### config.mk
export PLATFORM = ihp-sg13g2
export DESIGN_NAME = pkt_size_queues
export DESIGN_NICKNAME = d
export VERILOG_FILES = /design/src/rtl/pkt_size_queues.sv
export SDC_FILE = /design/constraint.sdc
export NUM_CORES = 1
export LEC_CHECK = 0
export ABC_CLOCK_PERIOD_IN_PS = 2400
export BUFFER_PORTS_ARGS = -buffer_cell sg13g2_buf_2
export CAP_MARGIN = 20
export CORE_UTILIZATION = 40
export CTS_CLUSTER_SIZE = 4
export DETAILED_ROUTE_END_ITERATION = 8
export PLACE_DENSITY = 0.59
export SLEW_MARGIN = 20
export SYNTH_ARGS = -nofsm -noshare
export SYNTH_HDL_FRONTEND = slang
export SYNTH_SLANG_ARGS = --single-unit
export TNS_END_PERCENT = 5
### constraint.sdc
create_clock -name clk_i -period 2.4 [get_ports clk_i]
set_clock_uncertainty 0.1 [all_clocks]
set_input_delay 0.36 -clock clk_i [delete_from_list [all_inputs] [get_ports clk_i]]
set_output_delay 0.36 -clock clk_i [all_outputs]
set_load 0.02 [all_outputs]
### src/rtl/pkt_size_queues.sv
// Bank of per-queue packet-size FIFOs feeding a deficit round-robin scheduler.
// Optional per-queue full-drop counters are built when PKT_QS_DROP_CNT_EN is defined.
module pkt_size_queues #(
  parameter int  PKT_QS_CNT = 4,
  parameter int  FIFO_DEPTH = 8,
  localparam int CNT_W      = $clog2(FIFO_DEPTH) + 1,
  localparam int QW         = (PKT_QS_CNT > 1) ? $clog2(PKT_QS_CNT) : 1
) (
  input  logic                             clk_i,
  input  logic                             rst_i,
  input  logic [QW-1:0]                    wr_q_i,
  input  logic [15:0]                      wr_size_i,
  input  logic                             wr_val_i,
  output logic                             wr_ready_o,
  input  logic [QW-1:0]                    read_i,
  input  logic                             read_val_i,
  output logic [PKT_QS_CNT-1:0][15:0]      size_o,
  output logic [PKT_QS_CNT-1:0]            size_val_o,
  output logic [PKT_QS_CNT-1:0][CNT_W-1:0] level_o,
  output logic [PKT_QS_CNT-1:0][15:0]      drop_cnt_o
);

  localparam int PW = $clog2(FIFO_DEPTH);

  logic [PW-1:0]    wr_ptr_q [PKT_QS_CNT];
  logic [PW-1:0]    wr_ptr_d [PKT_QS_CNT];
  logic [PW-1:0]    rd_ptr_q [PKT_QS_CNT];
  logic [PW-1:0]    rd_ptr_d [PKT_QS_CNT];
  logic [CNT_W-1:0] cnt_q    [PKT_QS_CNT];
  logic [CNT_W-1:0] cnt_d    [PKT_QS_CNT];
  logic [15:0]      mem_q    [PKT_QS_CNT][FIFO_DEPTH];

  logic                  wr_full;
  logic                  wr_fire;
  logic                  rd_fire;
  logic [PKT_QS_CNT-1:0] wr_hit;
  logic [PKT_QS_CNT-1:0] rd_hit;

  // Full is judged on the current occupancy only, so a same-cycle pop never rescues a write.
  assign wr_full    = (cnt_q[wr_q_i] == CNT_W'(FIFO_DEPTH));
  assign wr_ready_o = !wr_full;
  assign wr_fire    = wr_val_i && !wr_full && (wr_size_i != 16'd0);
  assign rd_fire    = read_val_i && (cnt_q[read_i] != '0);
  assign wr_hit     = wr_fire ? (PKT_QS_CNT'(1) << wr_q_i) : '0;
  assign rd_hit     = rd_fire ? (PKT_QS_CNT'(1) << read_i) : '0;

  // NOTE: every next-state variable gets its hold value first, so no path can infer a latch.
  always_comb begin
    for (int q = 0; q < PKT_QS_CNT; q++) begin
      wr_ptr_d[q] = wr_ptr_q[q];
      rd_ptr_d[q] = rd_ptr_q[q];
      cnt_d[q]    = cnt_q[q];
      if (wr_hit[q]) wr_ptr_d[q] = wr_ptr_q[q] + PW'(1);
      if (rd_hit[q]) rd_ptr_d[q] = rd_ptr_q[q] + PW'(1);
      case ({wr_hit[q], rd_hit[q]})
        2'b10:   cnt_d[q] = cnt_q[q] + CNT_W'(1);
        2'b01:   cnt_d[q] = cnt_q[q] - CNT_W'(1);
        default: cnt_d[q] = cnt_q[q];
      endcase
    end
  end

  // NOTE: state registers use non-blocking assignments so all queues update from the same pre-edge values.
  always_ff @(posedge clk_i or negedge rst_i) begin
    if (!rst_i) begin
      for (int q = 0; q < PKT_QS_CNT; q++) begin
        wr_ptr_q[q] <= '0;
        rd_ptr_q[q] <= '0;
        cnt_q[q]    <= '0;
      end
    end else begin
      for (int q = 0; q < PKT_QS_CNT; q++) begin
        wr_ptr_q[q] <= wr_ptr_d[q];
        rd_ptr_q[q] <= rd_ptr_d[q];
        cnt_q[q]    <= cnt_d[q];
      end
    end
  end

  // NOTE: the size storage has no reset; empty queues gate their head to 0, so stale contents never escape.
  always_ff @(posedge clk_i) begin
    if (wr_fire) mem_q[wr_q_i][wr_ptr_q[wr_q_i]] <= wr_size_i;
  end

  for (genvar q = 0; q < PKT_QS_CNT; q++) begin : g_out
    assign size_val_o[q] = (cnt_q[q] != '0);
    assign level_o[q]    = cnt_q[q];
    assign size_o[q]     = size_val_o[q] ? mem_q[q][rd_ptr_q[q]] : 16'd0;
  end

`ifdef PKT_QS_DROP_CNT_EN
  logic                       wr_drop_full;
  logic [PKT_QS_CNT-1:0][15:0] drop_cnt_q;

  // Zero-size writes are rejected silently; only full-queue drops are counted.
  assign wr_drop_full = wr_val_i && wr_full;

  always_ff @(posedge clk_i or negedge rst_i) begin
    if (!rst_i) begin
      drop_cnt_q <= '0;
    end else begin
      for (int q = 0; q < PKT_QS_CNT; q++) begin
        if (wr_drop_full && (wr_q_i == QW'(q)) && (drop_cnt_q[q] != 16'hFFFF))
          drop_cnt_q[q] <= drop_cnt_q[q] + 16'd1;
      end
    end
  end

  assign drop_cnt_o = drop_cnt_q;
`else
  assign drop_cnt_o = '0;
`endif

endmodule

==> run metrics, run 1 <==
Placed Area approximately 0.053 mm^2; CTS root buf buf_16; hold_ws 85.4 ps; # setup viols final 0; vias in the first global route 18,177; critical path fanouts, max 8; Crit path depth 8; multiplexer share of the synthesized area 28.8%; fin crit share 90.9%; DR vias/cell 5.82; share of cells above drive strength 1 14.8%; Critical Path Sink Type output port; Pwr Density 729 mW/mm^2; cts bufs inserted 187; RSZ-0062 raised after global routing false; Tapcell Cnt 0; Die ar. 0.150 mm^2; Final Util around half; synth top area cells dfrbpq_1 (54%), mux2_1 (19%), mux4_1 (10%), buf_1 (2.4%), buf_16 (2.0%); Metal4 wire len 1120 um; fin area 0.0623 mm^2; Yosys Warn Count 1; num rows 92; Top FF cell, synth dfrbpq_1; clock slew at reported path FFs 20 ps; Arr. time, crit path 1720 ps; final WL just over 90,000 um; Placer Congestion around 0.47; peak supply drop 11.7 mV; Metal2 WL 48,900 um; Mapped Cells about 1,900; FF+latch count, synth between 500 and 600; syn avg cell area 25.5 um^2; top cells by count, synth dfrbpq_1 (552), mux2_1 (512), buf_1 (164), mux4_1 (132), a21oi_1 (81); Largest delay share family, worst path buffers and inverters; top cell type by total area after synthesis dfrbpq_1; Syn Std Cell Area 0.0497 mm^2; sequential fraction of the synthesis area 54.4%; Hold Fails Final Rpt 0; max-fanout violation count 1; Max-cap violations 0; global-route wire length before repair 138,000 um; share of the synthesized area in the top cell type between 50 and 60%; CP peak stage delay 240 ps; PortBufs 108; slowest stage cell on the critical path dfrbpq_1; drt initial violations 755; crit start category flip-flop; slew margin rel. 72.0%; crit-path cells or3_1, a22oi_1, and3_2, buf_8, inv_4, buf_1, buf_4, buf_2; CTS HTree Levels 5; width of the chip 387 um; WS Path Type reg2out; count leader, synth dfrbpq_1; Final Net Count 2,808; Slew Limit Fails 0; failing checks fanout limit; later-pin clock latency in the skew report 400 ps; clk sinks 552; routed wire length per instance 32.6 um; GR Overflow Total 0; post-synthesis compound-gate area fraction slightly above 2%; largest net degree at the start of global routing 17; Die Y 387 um; core area 0.122 mm^2; via count 16,254; uppermost layer routed Metal5; R2R depth 9; fin crit period 2180 ps; Achievable Freq roughly 0.46 GHz; CTS tree built; hpwl dp 69,000 um; drt first pass iters 5; worst min path class in2async; Starting Density between 40% and 50%; post-route ant nets 0; outcome finished with violations; Ports 173; unique cell type count in the Yosys netlist 37; Worst Max-Slew Pin Slew 703 ps; WL Metal3 just over 40,000 um; Area Overhead vs Synth 25.3%; simple-gate share of the synthesized area 5.71%; post-route DRC violation count 0; WP buf/inv 5; TNS Setup 0 ps; n_diodes 0; Leak 4280 nW; Tot Pwr 45.4 mW; total track usage 7.93%; initial antenna violation count 0; xor/xnor cell area share of the yosys netlist 0.789%; main combinational cell family by area after synthesis multiplexers; CTS max path bufs 4; Req. time, crit path just under 2000 ps
cell type report:
type                    instances  area (um^2)
repair buffers                373         3370
inverters                      28          172
tie cells                     576         4180
multi-input cells            1066        18600
clock buffers                 197         8940
fillers                      6398        60100
flip-flops and latches        552        27000
metal layers:
layer	up-vias	track usage [%]
Metal4	2	0.123
Metal3	193	13.2
Metal5	-	0
Metal2	7445	18.9
Metal1	8614	-
state kept, by name, indices dropped and copies added, names as in the netlist:
register	flops
rd_ptr_q	12
mem_q	512
level_o	16
wr_ptr_q	12
worst reg2reg max path, delay by kind of cell (launching register included):
family	cells	stage delay (ps)
compound gates	1	80
mux	1	140
flops	1	260
buf+inv	4	550
simple gates	3	880
final timing paths:
check                      slack (ps)                      end                    start
max                               220               wr_ready_o   level_o[9]$_DFFE_PN0P_
min                                90  level_o[13]$_DFFE_PN0P_                    rst_i
max reg2reg                       250   mem_q[0][78]$_DFFE_PP_   level_o[9]$_DFFE_PN0P_
min reg2reg                       200  wr_ptr_q[5]$_DFFE_PN0P_  wr_ptr_q[5]$_DFFE_PN0P_
max in group asynchronous        1570   level_o[9]$_DFFE_PN0P_                    rst_i
min in group clk_i                100  mem_q[3][122]$_DFFE_PP_            wr_size_i[10]
report_power, final:
part / internal (mW) / total, mW / switching, mW
registers: 18.0 / 19.6 / 1.60
logic: 5.77 / 9.81 / 4.04
clock network: 11.9 / 16.0 / 4.08
total: 35.7 / 45.4 / 9.72
per-stage QoR:
stage	setup slack, ps	cells
3_3_place_gp	-3.88	2595
6_report	218	2792
4_1_cts	71.1	2792
5_1_grt	1.68	2792
2_1_floorplan	742	2520
3_5_place_dp	-31.8	2595
cell usage in the layout (no fill, tap or decap), types with 2 or more instances in the layout:
| master | synthesis | routed |
|---|---|---|
| a21oi_1 | 81 | 81 |
| a221oi_1 | 12 | 12 |
| a22oi_1 | 2 | 2 |
| and2_1 | 5 | 5 |
| and3_1 | 9 | 9 |
| and4_1 | 7 | 7 |
| buf_1 | 164 | 187 |
| buf_16 | 22 | 197 |
| buf_2 | 38 | 155 |
| buf_4 | 42 | 14 |
| buf_8 | 32 | 17 |
| dfrbpq_1 | 552 | 552 |
| inv_1 | 25 | 25 |
| mux2_1 | 512 | 512 |
| mux4_1 | 132 | 132 |
| nand2_1 | 78 | 78 |
| nand2b_1 | 68 | 68 |
| nand3_1 | 33 | 33 |
| nand4_1 | 14 | 14 |
| nor2_1 | 18 | 18 |
| nor2b_1 | 2 | 2 |
| nor3_1 | 17 | 17 |
| nor3_2 | 14 | 14 |
| nor4_1 | 8 | 8 |
| nor4_2 | 9 | 9 |
| o21ai_1 | 8 | 8 |
| or3_1 | 6 | 6 |
| tiehi | 1 | 512 |
| tielo | 1 | 64 |
| xnor2_1 | 27 | 27 |
kinds of logic (layout without fill, tap and decap cells):
group / Yosys count / in the layout
multiplexers: 644 / 644
flip-flops: 552 / 552
buffers and inverters: 326 / 598
AND/OR/NAND/NOR: 292 / 292
AO/OA/AOI/OAI: 103 / 103
XOR/XNOR: 27 / 27
other: 2 / 576
what timing repair did:
| item | CTS | global route |
|---|---|---|
| hold buffers | 0 | 0 |
| endpoints found under the setup margin | 0 | 1 |
| resized for setup | 0 | 2 |
| setup buffers | 0 | 0 |
Power figures use the tool's default switching activity.
==> run 2, diff against run 1 <==
--- a/config.mk
+++ b/config.mk
@@ -8,6 +8,7 @@
 export ABC_CLOCK_PERIOD_IN_PS = 2400
 export BUFFER_PORTS_ARGS = -buffer_cell sg13g2_buf_2
 export CAP_MARGIN = 20
+export CORE_MARGIN = 25
 export CORE_UTILIZATION = 40
 export CTS_CLUSTER_SIZE = 4
 export DETAILED_ROUTE_END_ITERATION = 8
==> run 2 against run 1 <==
Compared with the run above:
- the flow still finishes with violations (fanout limit)
- global-route usage is 0.44 points lower
- first-iteration DRC count is 1.9% lower
- cell count is 0.50% higher
- clock power hardly changed
- non-clock buffer count is 14 higher
- via count is 0.82% higher
- critical path depth is 2 lower
- register-to-register slack better by 40 ps
- fmax is 1.4% lower
- critical endpoint is now size_o[60]
- largest cell class unchanged
==> run metrics, run 2 (synthesized netlist as in run 1, its figures left out) <==
share of cells above drive strength 1 14.6%; critical path fanouts, max 8; fin crit period 2210 ps; Leak 4290 nW; Setup WS post-layout 187 ps; peak supply drop 12.9 mV; commonest non-fill, non-tap cell in the layout dfrbpq_1; outcome finished with violations; cts bufs inserted roughly 190; later-pin clock latency in the skew report 400 ps; Die Y around 400 um; Die ar. ~0.16 mm^2; width of the chip 402 um; worst min path class in2async; Final Net Count between 2,000 and 3,000; GR Overflow Total 0; R2R depth 10; max reg flops 512; CTS root buf buf_16; GR Layer Usage Metal2 between 10% and 20%; CTS max path bufs 4; global-route wire length before repair 140,000 um; total track usage 7.48%; # setup viols final 0; crit start category flip-flop; RSZ-0062 raised after global routing false; Critical Path Sink Type output port; Starting Density 40.6%; drt first pass iters 4; WS Path Type reg2out; Area Overhead vs Synth 25.6%; most frequent CP cell buf_2; most frequent cells in the layout dfrbpq_1 (552), mux2_1 (512), tiehi (512); fin crit share 92.2%; CTS Hold Bufs 0; hold_ws 112 ps; register area around 0.027 mm^2; clk sinks ~550; slew margin rel. 64.3%; Achievable Freq 0.452 GHz; initial antenna violation count 0; Reg-to-Reg End mem_q[0][118]$_DFFE_PP_; Inst Count DP 2,609; Pwr Density roughly 730 mW/mm^2; post-route DRC violation count 0; Tapcell Cnt 0; CTS tree built; CP peak stage delay 330 ps; Arr. time, crit path about 1800 ps; clock slew at reported path FFs roughly 20 ps; post-route ant nets 0; slowest stage cell on the critical path dfrbpq_1; PortBufs 108; DR vias/cell 5.84; vias in the first global route 18,217; Largest delay share family, worst path buffers and inverters; Slew Limit Fails 0; pre-CTS WS ~2.1 ps; CTS HTree Levels 5; Worst R2R Start level_o[9]$_DFFE_PN0P_; largest net degree at the start of global routing 17; GRT busiest layer Metal2; drt initial violations 741; failing checks fanout limit; WP buf/inv 3; Metal4 Usage GRT 0.0543%; Hold Fails Final Rpt 0; Layout fillers 6,331; Req. time, crit path 1940 ps; TNS Setup 0 ps; crit-path cells buf_8, buf_2, mux4_1, nand2b_1, a21oi_1, buf_2; core area around 0.12 mm^2; final WL between 90,000 and 100,000 um; R2R setup slack about 290 ps; max-fanout violation count 1; multi-input logic area 0.0186 mm^2; hpwl dp 69,800 um; n_diodes 0; via count 16,388; non-filler cells in the finished layout 2,806; Placer Congestion around 0.47; GR Util Metal3 between 10% and 20%; Max-cap violations 0; Worst Max-Slew Pin Slew approximately 890 ps; num rows 92; routed wire length per instance 33.3 um; Ports 173
run 2: worst max path at each step:
stage	start	end	slack [ps]	cells past startpoint
finish	rd_ptr_q[0]$_DFFE_PN0P_	size_o[60]	190	6
floorplan	wr_q_i[0]	mem_q[2][10]$_DFFE_PP_	740	11
detailed placement	wr_q_i[1]	mem_q[3][26]$_DFFE_PP_	2	8
CTS	level_o[9]$_DFFE_PN0P_	wr_ready_o	70	8
global route	rd_ptr_q[0]$_DFFE_PN0P_	size_o[60]	30	6
global placement	wr_q_i[1]	mem_q[3][26]$_DFFE_PP_	-20	8
run 2: metrics by stage:
stage               power [mW]  util, %  area, um^2
global placement          29.5     43.7       53500
detailed placement        29.7     43.7       53500
floorplan                 26.9        -       53800
global route              47.3     51.0       62400
CTS                       45.8     51.0       62400
finish                    45.5     51.0       62400
run 2: power breakdown:
part           internal [mW]  switching [mW]
sequential              18.0            1.59
combinational           5.80            4.14
clock                   11.9            4.11
total                   35.7            9.84
run 2: timing repair:
action,CTS,global route
setup buffers,0,0
setup endpoints to repair,0,1
gates resized for setup,0,1
hold endpoints to repair,0,0
run 2: cell type report:
cell class / count / share of cell area (%)
Timing Repair Buffer: 387 / 5.64
Sequential cell: 552 / 43.3
Tie cell: 576 / 6.70
Clock buffer: 197 / 14.3
Inverter: 28 / 0.276
Multi-Input combinational cell: 1066 / 29.7
run 2: per-layer routing:
metal | wire length, um | vias to the layer above
Metal4 | 1220 | 0
Metal2 | 50200 | 7533
Metal5 | 0 | -
Metal3 | 42000 | 199
Metal1 | - | 8656
==> run 3, diff against run 2 <==
--- a/config.mk
+++ b/config.mk
@@ -12,7 +12,6 @@
 export CORE_UTILIZATION = 40
 export CTS_CLUSTER_SIZE = 4
 export DETAILED_ROUTE_END_ITERATION = 8
-export PLACE_DENSITY = 0.59
 export SLEW_MARGIN = 20
 export SYNTH_ARGS = -nofsm -noshare
 export SYNTH_HDL_FRONTEND = slang
==> run 3 against run 2 <==
Compared with the run above:
- the run still ends with fanout limit unresolved
- cell area about the same
- register-to-register slack got worse by 190 ps
- sequential cell count unchanged
- sequential share of layout area barely moved
- first-iteration DRC count is 1.3% higher
- hold slack got worse by 14 ps
- power down 0.12%
- worst setup slack lost 87 ps
- fmax fell by 3.8%
- critical path type is now reg2reg
- largest cell class unchanged
- largest power group unchanged
- highest routed layer unchanged
==> run metrics, run 3 (synthesized netlist as in run 1, its figures left out) <==
Placer Congestion ~0.5; Tapcell Cnt 0; non-filler cells in the finished layout ~2,800; WL Metal3 between 40,000 and 50,000 um; Leak 4310 nW; width of the chip 402 um; Inst Count DP 2,611; Die ar. 0.162 mm^2; clk sinks 552; Pwr Density 729 mW/mm^2; hpwl dp 69,900 um; initial antenna violation count 0; Achievable Freq between 0.4 and 0.5 GHz; critical path fanouts, max 8; Worst Max-Slew Pin Slew 765 ps; later-pin clock latency in the skew report 390 ps; final WL ~90,000 um; PortBufs 108; GR Overflow Total 0; CTS tree built; Final Net Count 2,824; core area approximately 0.12 mm^2; slew margin rel. approximately 69%; most frequent cells in the layout dfrbpq_1 (552), mux2_1 (512), tiehi (512); Setup WS post-layout around 100 ps; pre-CTS WS -126 ps; Arr. time, crit path approximately 2500 ps; failing checks fanout limit; drt initial violations 751; Req. time, crit path 2570 ps; WS Path Type reg2reg; max reg flops 512; n_diodes 0; num rows 92; global-route wire length before repair 139,000 um; Metal2 WL 50,500 um; Tot Pwr 45.5 mW; max-fanout violation count 1; crit start category flip-flop; via count 16,346; DR vias/cell 5.82; TNS Setup 0 ps; commonest non-fill, non-tap cell in the layout dfrbpq_1; CTS HTree Levels 5; cts bufs inserted 187; R2R setup slack 100 ps; Starting Density 40.6%; peak supply drop 8.14 mV; vias in the first global route 18,124; largest net degree at the start of global routing 17; RSZ-0062 raised after global routing false; Final Util 51.0%; fin area about 0.062 mm^2; uppermost layer routed Metal4; Slew Limit Fails 0; fin crit period between 2000 and 2500 ps; Max-cap violations 0; Metal4 wire len 1560 um; clock slew at reported path FFs ~20 ps; total track usage 7.37%; Die Y ~400 um; Hold Fails Final Rpt 0; worst min path class in2reg; drt first pass iters 5; CTS root buf buf_16; Area Overhead vs Synth 25.5%; CTS max path bufs 4; Placed Area approximately 0.053 mm^2; post-route ant nets 0; routed wire length per instance 32.9 um; Critical Path Sink Type flip-flop; post-route DRC violation count 0; fin crit share 95.8%; share of cells above drive strength 1 14.4%; outcome finished with violations; Ports between 150 and 200; Setup Buffers After CTS 0; hold_ws roughly 99 ps; # setup viols final 0
[run 3: cell types whose count changed in the layout (fill, tap and decap cells not counted), sizes merged]
cell / change
buf: +2
[run 3: metal layers]
metal   up-vias  global-route usage, %
Metal4        0                 0.0828
Metal2     7496                   18.4
Metal1     8663                      -
Metal3      187                   11.7
Metal5        -                      0
[run 3: final timing paths]
path,start,endpoint,cells past startpoint
max reg2reg,wr_ptr_q[0]$_DFFE_PN0P_,mem_q[0][107]$_DFFE_PP_,7
min,wr_size_i[8],mem_q[3][88]$_DFFE_PP_,2
min in group asynchronous,rst_i,rd_ptr_q[10]$_DFFE_PN0P_,1
max in group asynchronous,rst_i,level_o[4]$_DFFE_PN0P_,3
max,wr_ptr_q[0]$_DFFE_PN0P_,mem_q[0][107]$_DFFE_PP_,7
min reg2reg,wr_ptr_q[11]$_DFFE_PN0P_,wr_ptr_q[11]$_DFFE_PN0P_,2
[run 3: power breakdown]
part           switching (mW)  internal [mW]
combinational            4.19           5.80
sequential               1.58           18.0
clock                    4.02           11.9
total                    9.79           35.7
[run 3: final cells by class]
class	count	area (um^2)
fillers	6289	60000
tie cells	576	4180
flip-flops and latches	552	27000
repair buffers	389	3470
multi-input cells	1066	18600
inverters	28	172
clock buffers	197	8940
[run 3: what timing repair did]
action / 4_1_cts / 5_1_grt
endpoints found under the setup margin: 0 / 1
hold buffers: 0 / 0
gates resized for setup: 0 / 1
[run 3: worst max-delay path, cell delays in order (launching register included)]
cell      delay [ps]
dfrbpq_1         220
mux4_1           210
buf_1            190
inv_8             50
nor4_2           360
nand3_1          660
buf_8            240
mux2_1           140
